<file path="config.mk">
export PLATFORM = asap7
export DESIGN_NAME = adder3_share_ctrl
export DESIGN_NICKNAME = d
export VERILOG_FILES = /design/src/rtl/adder3_share_ctrl.sv
export SDC_FILE = /design/constraint.sdc
export NUM_CORES = 1
export LEC_CHECK = 0
export BUFFER_PORTS_ARGS = -buffer_cell BUFx4_ASAP7_75t_R
export CAP_MARGIN = 40
export CORE_MARGIN = 0.75
export CORE_UTILIZATION = 50
export CORNER = TC
export DETAILED_ROUTE_END_ITERATION = 8
export PLACE_DENSITY = 0.89
export SLEW_MARGIN = 20
export SYNTH_ARGS = -nofsm -noshare
export SYNTH_HDL_FRONTEND = slang
export SYNTH_HIERARCHICAL = 1
export SYNTH_MINIMUM_KEEP_SIZE = 0
export SYNTH_SLANG_ARGS = --single-unit
</file>
<file path="constraint.sdc">
# times in ps, capacitances in fF
create_clock -name clk -period 330 [get_ports clk]
set_clock_uncertainty 5 [all_clocks]
set_input_delay 66 -clock clk [delete_from_list [all_inputs] [get_ports clk]]
set_output_delay 66 -clock clk [all_outputs]
set_load 1 [all_outputs]
</file>
<file path="src/rtl/adder3_share_ctrl.sv">
// Round-robin sequencer sharing a single 3-bit ripple adder among NREQ requesters.
// Each transaction: IDLE grant/capture -> EXEC add -> RESP until owner accepts.

module adder3bit (
  input  logic [2:0] a_i,
  input  logic [2:0] b_i,
  input  logic       cin_i,
  output logic [2:0] sum_o,
  output logic       cout_o
);
  logic [3:0] carry;

  assign carry[0] = cin_i;

  for (genvar i = 0; i < 3; i++) begin : g_fa
    assign sum_o[i]    = a_i[i] ^ b_i[i] ^ carry[i];
    assign carry[i+1]  = (a_i[i] & b_i[i]) | (carry[i] & (a_i[i] ^ b_i[i]));
  end

  assign cout_o = carry[3];
endmodule

module adder3_share_ctrl #(
  parameter int NREQ = 2
) (
  input  logic              clk,
  input  logic              rst_n,
  input  logic [NREQ-1:0]   req_valid,
  input  logic [3*NREQ-1:0] req_a,
  input  logic [3*NREQ-1:0] req_b,
  output logic [NREQ-1:0]   req_ready,
  output logic [NREQ-1:0]   rsp_valid,
  input  logic [NREQ-1:0]   rsp_ready,
  output logic [2:0]        rsp_sum,
  output logic              rsp_cout,
  output logic              busy
);
  localparam int PW = (NREQ > 2) ? 2 : 1;

  typedef enum logic [1:0] {
    S_IDLE = 2'd0,
    S_EXEC = 2'd1,
    S_RESP = 2'd2
  } state_t;

  state_t        state_q, state_d;
  logic [PW-1:0] ptr_q;
  logic [PW-1:0] owner_q;
  logic [2:0]    a_q, b_q;
  logic [2:0]    sum_q;
  logic          cout_q;

  logic          win_found;
  logic [PW-1:0] win_idx;
  logic [2:0]    add_sum;
  logic          add_cout;

  // First valid requester at or after the round-robin pointer, wrapping.
  always_comb begin
    win_found = 1'b0;
    win_idx   = '0;
    for (int k = 0; k < NREQ; k++) begin
      if (!win_found && req_valid[(int'(ptr_q) + k) % NREQ]) begin
        win_found = 1'b1;
        win_idx   = PW'((int'(ptr_q) + k) % NREQ);
      end
    end
  end

  always_comb begin
    state_d = state_q;
    case (state_q)
      S_IDLE:  if (win_found) state_d = S_EXEC;
      S_EXEC:  state_d = S_RESP;
      S_RESP:  if (rsp_ready[owner_q]) state_d = S_IDLE;
      default: state_d = S_IDLE;
    endcase
  end

  adder3bit u_add (
    .a_i   (a_q),
    .b_i   (b_q),
    .cin_i (1'b0),
    .sum_o (add_sum),
    .cout_o(add_cout)
  );

  always_ff @(posedge clk) begin
    if (!rst_n) begin
      state_q <= S_IDLE;
      ptr_q   <= '0;
      owner_q <= '0;
      a_q     <= '0;
      b_q     <= '0;
      sum_q   <= '0;
      cout_q  <= 1'b0;
    end else begin
      state_q <= state_d;
      if (state_q == S_IDLE && win_found) begin
        a_q     <= req_a[3*int'(win_idx) +: 3];
        b_q     <= req_b[3*int'(win_idx) +: 3];
        owner_q <= win_idx;
      end
      if (state_q == S_EXEC) begin
        sum_q  <= add_sum;
        cout_q <= add_cout;
      end
      if (state_q == S_RESP && rsp_ready[owner_q]) begin
        ptr_q <= (owner_q == PW'(NREQ - 1)) ? '0 : owner_q + 1'b1;
      end
    end
  end

  // Grant is combinational so the handshake completes in the request cycle.
  assign req_ready = (rst_n && state_q == S_IDLE && win_found) ?
                     (NREQ'(1) << win_idx) : '0;
  assign rsp_valid = (state_q == S_RESP) ? (NREQ'(1) << owner_q) : '0;
  assign rsp_sum   = sum_q;
  assign rsp_cout  = cout_q;
  assign busy      = (state_q != S_IDLE);
endmodule

</file>
# After elaboration in Yosys (flattened, before gate mapping)
# Index checks and enable logic that the tools add are counted.
[word_totals]
input_bits = 18
out_inout_bits = 9
regBits = 14
[classes]
add_sub_neg = 2
n_reduce_logical = 9
muxes = 17
multipliers = 1
bitwise = 13
shift = 4
magnitude_cmp = 3
n_eq_ne = 4
[op_table]
columns = ["cell", "count"]
rows = [
  ["$shiftx 6x32->3", 1],
  ["$mux 1", 12],
  ["$mux 2", 4],
  ["$pmux 2 s3", 1],
  ["$shiftx 6x4->3", 1],
  ["$and 1x1->1", 5],
  ["$logic_and 1x1->1", 5],
  ["$xor 1x1->1", 5],
  ["$lt 1x2->1 const B", 2],
  ["$ne 2x2->1 const B", 2],
  ["$shl 1x1->2 const A", 2],
  ["$lt 2x3->1 const B", 1],
  ["$mul 2x1->3 const A", 1],
  ["$add 1x1->1 const B", 2],
  ["$eq 2x1->1 const B", 1],
  ["$eq 2x2->1 const B", 1],
  ["$logic_not 2->1", 1],
  ["$or 1x1->1", 2],
  ["$reduce_and 2->1", 1],
  ["$reduce_bool 2->1", 1],
  ["$and 1x1->1 const A", 1],
  ["$logic_not 1->1", 1],
]

# Logic depth before layout (Yosys ltp)
# Gate-level depths: netlist (run 1).
[depth]
ltp_word = 9
mapped_depth = 9
depth_no_buf = 9

# Cells and area by module
# Netlist (run 1), hierarchy kept.
[by_module_without_submodules]
columns = ["module", "instances", "cells_per_inst", "area_each_um2"]
rows = [
  ["adder3_share_ctrl", 1, 88, 10.570],
  ["adder3bit", 1, 9, 1.050],
]

# Worst setup path before layout (run 1)
# Ideal clock, no wire load.
[synth_timing]
path_kind = "reg-to-reg"
start = "reg b_q[0]"
end = "reg sum_q[2] (netlist: rsp_sum[2])"
path_buffers = 0
path_stages_with_launch = 10
synth_period_minus_slack_ps = 285.5
arrival_ps = 273.7
path_slack_ps = 44.5
path_cell_list = "DFFHQNx1 > INVx1 > FAx1 > INVx3 > FAx1 > INVx3 > FAx1 > INVx3 > OR3x1 > OA211x2"
[synth_between]
elab_chain_cells = 4
[synth_lines]
columns = ["item", "line", "rtl"]
rows = [
  ["from (decl)", "49", "logic [2:0] a_q, b_q;"],
  ["from (signal assigned)", "101", "b_q <= req_b[3*int'(win_idx) +: 3];"],
  ["$and 1x1->1 (2 in series)", "17", "assign carry[i+1] = (a_i[i] & b_i[i]) | (carry[i] & (a_i[i] ^ b_i[i]));"],
  ["$or 1x1->1", "17", ""],
  ["$xor 1x1->1", "16", "assign sum_o[i] = a_i[i] ^ b_i[i] ^ carry[i];"],
  ["via add_sum[2]", "55", "logic [2:0] add_sum;"],
  ["to (signal assigned)", "105", "sum_q <= add_sum;"],
  ["to (decl)", "50", "logic [2:0] sum_q;"],
]
# The timed path passes the listed nets, and every way through them passes these cells.
# A chain may end at the register's enable or synchronous reset.

# Final worst setup path (run 1)
[layout_timing]
start = "reg state_q[0]"
end = "out req_ready[1]"
[layout_between]
elab_chain_cells = 4
[layout_lines]
columns = ["item", "line", "rtl"]
rows = [
  ["from (decl)", "46", "state_t state_q, state_d;"],
  ["from (signal assigned)", "98", "state_q <= state_d;"],
  ["$logic_not 2->1", "115", "assign req_ready = (rst_n && state_q == S_IDLE && win_found) ?"],
  ["$logic_and 1x1->1 (2 in series)", "115", ""],
  ["$mux 2", "115", ""],
  ["to (decl)", "31", "output logic [NREQ-1:0] req_ready,"],
]
# No other way between the ends.

==> results of run 1 <==
synth_stat cells, drive strengths merged:
master / instances
AND2: 3
AND3: 11
AO21: 6
AOI211: 1
BUF: 4
DFFHQN: 14
FA: 3
INV: 22
NAND2: 4
OA21: 15
OA211: 6
OAI21: 1
OR2: 1
OR3: 5
TIELO: 1
power breakdown:
part	internal, uW	total [uW]	switching (uW)
clock network	14.9	31.2	16.3
logic	28.8	52.9	24.1
registers	58.3	60.7	2.35
sequential cells by signal (all words and copies together), names as in the netlist:
signal / count
ptr_q: 1
a_q: 3
b_q: 3
owner_q: 1
rsp_sum: 3
state_q: 2
rsp_cout: 1
worst register-to-register path, stage by stage, from the launching register on:
cell,delay [ps]
DFFHQNx1,53
INVx1,17
FAx1,35
INVx3,12
FAx1,32
INVx3,13
FAx1,57
INVx3,11
OR3x1,26
OA211x2,35
kinds of logic (layout without fill, tap and decap cells):
family,after synthesis,in the layout,synth area share [%]
compound gates,29,29,26.2
simple gates,24,24,19.2
buf+inv,26,53,13.8
flops,14,14,35.1
other cells,1,1,0.376
fa+ha+maj,3,3,5.27
area by class of cell:
cell class | instances | area [sq um] | share of cell area, %
clock buffer | 4 | 0.335 | 2.20
multi-input combinational | 56 | 5.89 | 38.7
inverter | 22 | 1.14 | 7.47
tie | 1 | 0.0437 | 0.287
tap | 34 | 0.991 | 6.51
sequential | 14 | 4.08 | 26.8
timing repair buffer | 27 | 2.74 | 18.0
worst paths after layout:
kind                             end  slack (ps)               startpoint  depth (start not counted)
max                     req_ready[1]          16  state_q[0]$_SDFFE_PN0P_                          5
min          state_q[1]$_SDFFE_PN0P_          56                    rst_n                          2
max reg2reg  rsp_sum[2]$_SDFFE_PN0P_          35      b_q[0]$_SDFFE_PN0P_                          9
min reg2reg    rsp_cout$_SDFFE_PN0P_          71    rsp_cout$_SDFFE_PN0P_                          2
stage by stage:
step | utilization [%] | hold slack (ps) | std cells | cell area [sq um] | setup WS, ps
after floorplan | - | 67.1 | 97 | 11.6 | 44.5
after detailed placement | 67.5 | 71.2 | 154 | 14.9 | 36.4
final | 69.0 | 55.7 | 158 | 15.2 | 15.9
after global placement | 67.5 | 70.6 | 154 | 14.9 | 43.0
after CTS | 69.0 | 52.7 | 158 | 15.2 | 15.9
after global routing | 69.0 | 53.1 | 158 | 15.2 | 9.77
routing by layer:
metal | vias to the layer above | track usage, %
M6 | 0 | 0
M7 | - | 0
M2 | 419 | 11.6
M3 | 36 | 13.7
M1 | 362 | -
M5 | 0 | 3.44
M4 | 10 | 1.98
==> impl_metrics.ini, run 1 <==
[clock_tree]
cts_made_buffers = 3
postCtsSetupRepairBufs = 0
cts_resized = 0
cts_max_level = 1
clockRootBuffer = BUFx2
path_clk_slew_ps = 25
cts.sinks = 14
cts_hold_buf = 0
cts_tree = built
clk_latency_ps = 43
clock_path_buffers = 2

[sta]
setup_viol = 0
relSlewSlack_pct = 79.0
period_minus_slack_ps = 314
fmax_mhz = 3180
fin_crit_sh_pct = 95.2
slew_violations = 0
finalSetupTns_ps = 0
final-hold-violation-count = 0
worst_slew_pin_slew_ps = 67.2
rsz0062_at_grt = false

[die]
row_count = 17
die_w_um = 6.32
core_sq_um = 22.1
start_util_pct = 52.7
io_pins = 27
die_area_sq_um = 39.9
die_y_um = 6.32

[critical_path]
required_ps = 259
slowest_delay_ps = 61
end_kind = output port
cp_slowest_cell = DFFHQNx1
crit_buf_inv = 1
critPathLaunchType = flop
path_common_cell = AND2x4
critPathTopFamily = simple AND/OR/NAND/NOR gates
crit_fanout = 10
worst-endpoint-arrival_ps = 243
crit_chain = AND2x4 -> OA21x2 -> AND2x4 -> AND3x2 -> BUFx4
setup.worst_path.class = flop to output port

[global_route]
grt_usage_pct = 6.30
grt-ovfl-total = 0
first_global_vias = 890
grt_max_degree = 16
grt_pass1_wl_um = 329

[drt]
drtIter0Drc = 5
via_per_inst = 5.23
ant_nets = 0
vias = 827
drtPass1Iterations = 4
top_layer = M5
wl_per_cell_um = 1.21
wl_m4_um = 10
wirelength_um = 191
drc = 0
wl_m2_um = 75
m3_length_um = 96

[worst_hold_path]
hp-class = input port to flop

[logic_synthesis]
synthTopCellsByArea = DFFHQNx1 35%, OA21x2 13%, AND3x1 7.5%
syn_area_sq_um = 11.6
ys_warn_count = 33
syn_inst = 97
ys_ff_latch = 14
synth.top_cell.area_share_pct = 35.1
synth_top_area_cell = DFFHQNx1
syn-num-nets = 118
ys_types = 20
avgSynthCellArea_sq_um = 0.120
synth-seq-area-share_pct = 35.1

[placed_design]
detailed_place_hpwl_um = 163
io_buffers = 26
routabilityCongestion = 0.474

[power]
p_per_area_nw_per_um2 = 9510
ir_drop_v = 0.00408
finalPower_uw = 145
leakagePower_uw = 0.0136

[layout]
n_antenna_cell = 0
final_cell_mix = 26 x BUFx4, 16 x INVx1, 15 x OA21x2, 14 x DFFHQNx1, 10 x AND3x1
area_growth_pct = 31.0
fin_nets = 146
layout_commonest_cell = BUFx4
drive_gt1_share_pct = 50.8
fillCellCount = 120

[job]
max-cap-violations = 0

[status]
status = complete, no violations
Note: power is estimated with default switching activity, not from simulation.
==> run 2: changes to the inputs <==
Settings changed: ABC_AREA from default to 1, CORE_ASPECT_RATIO from default to 0.6, PLACE_DENSITY 0.89 to 0.87.
==> impl_metrics.ini, run 2 <==
[global_route]
grt_usage_pct = 6.96
first_global_vias = 949
grt-ovfl-total = 0
grt_pass1_wl_um = 392
grt_max_degree = 12

[die]
die_y_um = 5.58
start_util_pct = 54.3
core_sq_um = 25.5
io_pins = 27
row_count = 14
die_area_sq_um = 46.3
die_w_um = 8.30

[logic_synthesis]
avgSynthCellArea_sq_um = 0.122
synth.top_cell.area_share_pct = 29.4
synth_top_area_cell = DFFHQNx1
ys_ff_latch = 14
syn_area_sq_um = 13.9
syn_inst = 114
synth-seq-area-share_pct = 29.4
ys_types = 21
synthTopCellsByCount = 14 x AOI21x1, 14 x DFFHQNx1, 14 x INVx1
synthTopCellsByArea = DFFHQNx1 29%, AOI21x1 12%, AOI211x1 7.6%
syn-num-nets = 135
ys.flop_type = DFFHQNx1
ys_warn_count = 33
synthArstFlopShare_pct = 0

[clock_tree]
postCtsSetupRepairBufs = 0
cts_hold_buf = 0
cts_resized = 0
clk_latency_ps = 43
cts.sinks = 14
clock_path_buffers = 2
clockRootBuffer = BUFx2
path_clk_slew_ps = 27
cts_max_level = 1
cts_made_buffers = 3
cts_tree = built

[sta]
fin_crit_sh_pct = 91.4
fmax_mhz = 3310
worst_slew_pin_slew_ps = 74.8
relSlewSlack_pct = 76.6
finalSetupTns_ps = 0
period_minus_slack_ps = 302
final-hold-violation-count = 0
slew_violations = 0
setup_viol = 0
rsz0062_at_grt = false

[power]
p_comb_share_pct = 36.7
power.switching_uw = 50.7
ir_drop_v = 0.00212
seqPwrFrac_pct = 42.0
swShare_pct = 34.4
p_per_area_nw_per_um2 = 8620
power_frac_clock_pct = 21.3
leakagePower_uw = 0.0139
p_int_uw = 96.8

[placed_design]
detailed_place_hpwl_um = 190
io_buffers = 26
routabilityCongestion = 0.493

[drt]
ant_nets = 0
m3_length_um = 97
via_per_inst = 5.33
drtPass1Iterations = 2
vias = 895
drc = 0
drtIter0Drc = 11
top_layer = M5
wl_per_cell_um = 1.25
wl_m2_um = 81
wirelength_um = 210
wl_m4_um = 21

[status]
status = complete, no violations

[layout]
n_antenna_cell = 0
layout_commonest_cell = BUFx4
area_growth_pct = 23.4
fin_nets = 162
final_util_pct = 67.1
final_cell_mix = 26 x BUFx4, 14 x INVx1, 14 x AOI21x1, 14 x DFFHQNx1, 12 x NAND2x1
drive_gt1_share_pct = 43.6

[critical_path]
end_kind = output port
required_ps = 259
crit_fanout = 11
critPathLaunchType = flop
worst-endpoint-arrival_ps = 231
rr_worst_depth = 8
setup.worst_path.class = flop to output port

[job]
max-cap-violations = 0

[worst_hold_path]
hp-class = input port to flop
whs_path_depth = 3
==> run 2: routing by layer <==
metal	up-vias	track usage, %
M7	-	0
M6	0	0
M5	0	2.70
M4	14	3.37
M3	40	13.5
M2	450	14.5
M1	391	-
==> run 2: cell type report <==
type	instances	area, sq um
tie	1	0.0437
tap	28	0.816
inverter	31	1.72
multi-input combinational	63	7.38
clock buffer	4	0.335
fill	136	8.40
timing repair buffer	27	2.74
sequential	14	4.08
==> run 2: power groups by stage <==
stage,combinational (uW),sequential [uW],clock (uW)
finish,54.1,62.0,31.5
global route,57.6,62.4,33.2
CTS,54.7,62.0,31.5
detailed placement,54.6,64.2,0
global placement,53.8,64.0,0
floorplan,44.0,63.5,0
==> run 2: cell families (layout without fill, tap and decap cells) <==
logic type                 count (synthesis)  after routing  share of synthesized area, %
and+or+nand+nor                           28             28                          20.0
buffers and inverters                     36             62                          17.0
adders and majority gates                  3              3                          4.42
DFF                                       14             14                          29.4
AOI/OAI and AO/OA                         32             32                          28.8
other                                      1              1                         0.315
==> run 2: final timing paths <==
check	slack, ps	startpoint	to
setup / recovery	28	state_q[0]$_SDFFE_PN0P_	req_ready[1]
hold / removal	45	req_b[0]	b_q[0]$_SDFFE_PN0P_
setup reg to reg	59	b_q[0]$_SDFFE_PN0P_	rsp_sum[2]$_SDFFE_PN0P_
hold reg to reg	63	rsp_sum[0]$_SDFFE_PN0P_	rsp_sum[0]$_SDFFE_PN0P_
==> run 2: metrics by stage <==
step                hold slack [ps]  cell area, sq um  setup slack, ps  cells  total power [uW]
finish                         45.2              17.1             28.2    168               148
global route                   44.4              17.1             17.9    168               153
CTS                            45.4              17.1             26.0    168               148
detailed placement             64.2              16.8             54.0    164               119
global placement               63.7              16.8             54.2    164               118
floorplan                      62.0              13.9             69.0    114               107
==> run 2: worst max-delay path, stage by stage (launching register included) <==
cell and delay, ps:
DFFHQNx1 75, NAND2x2 19, NOR2x2 33, AND3x2 38
BUFx4 24
==> run 3: changes to the inputs <==
Settings changed: ABC_AREA 1 to 0, CORE_ASPECT_RATIO 0.6 to default, PLACE_DENSITY 0.87 to 0.9, SYNTH_HIERARCHICAL 1 to default, SYNTH_MINIMUM_KEEP_SIZE 0 to default.
==> impl_metrics.ini, run 3 <==
[critical_path]
rr_worst_depth = 6
cp-endpoint = req_ready[1]
end_kind = output port
setup.worst_path.start = state_q[1]$_SDFFE_PN0P_
critPathLaunchType = flop
worst-endpoint-arrival_ps = 241
reg2reg_to = rsp_sum[2]$_SDFFE_PN0P_
r2r_setup_slack_ps = 90
required_ps = 259
crit_fanout = 8
r2r_start = a_q[0]$_SDFFE_PN0P_
setup.worst_path.class = flop to output port

[power]
seqPwrFrac_pct = 44.6
leakagePower_uw = 0.0131
p_comb_share_pct = 32.6
power.switching_uw = 39.1
p_int_uw = 98.8
p_per_area_nw_per_um2 = 9360
power_frac_clock_pct = 22.8
ir_drop_v = 0.00352
swShare_pct = 28.3

[drt]
wl_m4_um = 17
drtIter0Drc = 6
via_per_inst = 5.59
drtPass1Iterations = 2
wl_m2_um = 75
ant_nets = 0
wl_per_cell_um = 1.24
m3_length_um = 85
drc = 0
wirelength_um = 185
vias = 833

[die]
die_y_um = 6.15
start_util_pct = 54.4
core_sq_um = 19.8
die_w_um = 6.15
die_area_sq_um = 37.8
row_count = 16
io_pins = 27

[global_route]
grt-ovfl-total = 0
first_global_vias = 819
grt_pass1_wl_um = 318
grt_max_degree = 16
grt_usage_pct = 6.94

[sta]
final-hold-violation-count = 0
relSlewSlack_pct = 80.9
period_minus_slack_ps = 312
rsz0062_at_grt = false
worst_slew_pin_slew_ps = 61.0
finalSetupTns_ps = 0
setup_viol = 0
slew_violations = 0
fmax_mhz = 3200
fin_crit_sh_pct = 94.6
whs_ps = 51.7

[clock_tree]
cts_made_buffers = 3
path_clk_slew_ps = 27
cts_tree = built
cts.sinks = 14
clock_path_buffers = 2
clk_latency_ps = 43
cts_resized = 0
cts_hold_buf = 0
cts_max_level = 1
clockRootBuffer = BUFx2
postCtsSetupRepairBufs = 0

[logic_synthesis]
syn-num-nets = 107
synthTopCellsByArea = DFFHQNx1 38%, OA21x2 10%, OA211x2 8.6%
ys_warn_count = 1
synthTopCellsByCount = 14 x DFFHQNx1, 14 x INVx1, 11 x OA21x2
synthArstFlopShare_pct = 0
syn_area_sq_um = 10.8
ys.flop_type = DFFHQNx1
synth.top_cell.area_share_pct = 37.8
ys_types = 18
avgSynthCellArea_sq_um = 0.124
synth_top_area_cell = DFFHQNx1
syn_inst = 87
ys_ff_latch = 14
synth-seq-area-share_pct = 37.8

[worst_hold_path]
hp-class = input port to flop

[placed_design]
detailed_place_hpwl_um = 153
placed_cell_area_sq_um = 14.4
routabilityCongestion = 0.529
io_buffers = 26

[layout]
finish.instance_area_sq_um = 14.7
area_growth_pct = 36.5
final_cell_mix = 26 x BUFx4, 14 x INVx1, 14 x DFFHQNx1, 11 x OA21x2, 10 x AND3x1
fin_nets = 138
n_antenna_cell = 0
layout_commonest_cell = BUFx4
drive_gt1_share_pct = 47.9

[job]
max-cap-violations = 0

[status]
status = complete, no violations
-- run 3: changes by cell type after synthesis, moves of 6 or more --
cell | previous run | this run
AOI21x1 | 14 | 0
AND3x1 | 0 | 10
INVx2 | 9 | 0
INVx3 | 8 | 0
OA211x2 | 0 | 8
OA21x2 | 4 | 11
OAI21x1 | 7 | 1
-- run 3: critical path, stage by stage (launching register included) --
cell	delay (ps)
DFFHQNx1	63
AND2x4	25
OA21x2	35
AND2x4	25
AND3x2	27
BUFx4	24
-- run 3: worst min path at each step --
| stage | start | end | depth (start not counted) | slack, ps |
|---|---|---|---|---|
| after global placement | rsp_sum[1]$_SDFFE_PN0P_ | rsp_sum[1]$_SDFFE_PN0P_ | 2 | 71 |
| final | rst_n | state_q[1]$_SDFFE_PN0P_ | 2 | 52 |
| after CTS | rst_n | state_q[1]$_SDFFE_PN0P_ | 2 | 52 |
| after floorplan | rst_n | state_q[0]$_SDFFE_PN0P_ | 1 | 67 |
| after global routing | rst_n | state_q[1]$_SDFFE_PN0P_ | 2 | 50 |
| after detailed placement | rsp_sum[2]$_SDFFE_PN0P_ | rsp_sum[2]$_SDFFE_PN0P_ | 2 | 71 |
-- run 3: power groups by stage --
stage	Combinational (uW)	Sequential, uW	Clock [uW]
after floorplan	30.9	63.7	0
after global placement	44.4	63.5	0
after detailed placement	45.1	63.6	0
after CTS	45.3	61.5	31.7
after global routing	47.3	61.8	33.4
final	45.0	61.5	31.4
-- run 3: logic make-up (layout without fill, tap and decap cells) --
logic type | after synthesis | count (layout) | share of synthesized area (%)
compound gates | 27 | 27 | 26.6
simple gates | 27 | 27 | 23.1
buf+inv | 16 | 46 | 7.16
flops | 14 | 14 | 37.8
fa+ha+maj | 2 | 2 | 3.78
xor+xnor | 1 | 1 | 1.49
-- run 3: through the flow --
step                      setup slack (ps)  instances  power, uW  util, %
after global placement                54.7        145        108     72.6
after CTS                             17.9        149        138     74.3
after detailed placement              52.8        145        109     72.6
after floorplan                       76.7         87       94.6        -
after global routing                  10.0        149        142     74.3
final                                 17.8        149        138     74.3
-- run 3: layer usage --
layer	share of wire (%)	up-vias	GRT usage, %
M1	-	349	-
M4	9.2	10	2.62
M3	46	47	13.0
M6	0	0	0
M7	0	-	0
M5	3.2	0	3.72
M2	41	427	14.9
-- run 3: final cells by class --
| class | instances | area [sq um] |
|---|---|---|
| fillers | 106 | 5.10 |
| well taps | 32 | 0.933 |
| repair buffers | 28 | 2.83 |
| clock buffers | 4 | 0.335 |
| multi-input cells | 57 | 5.93 |
| flip-flops and latches | 14 | 4.08 |
| inverters | 14 | 0.612 |
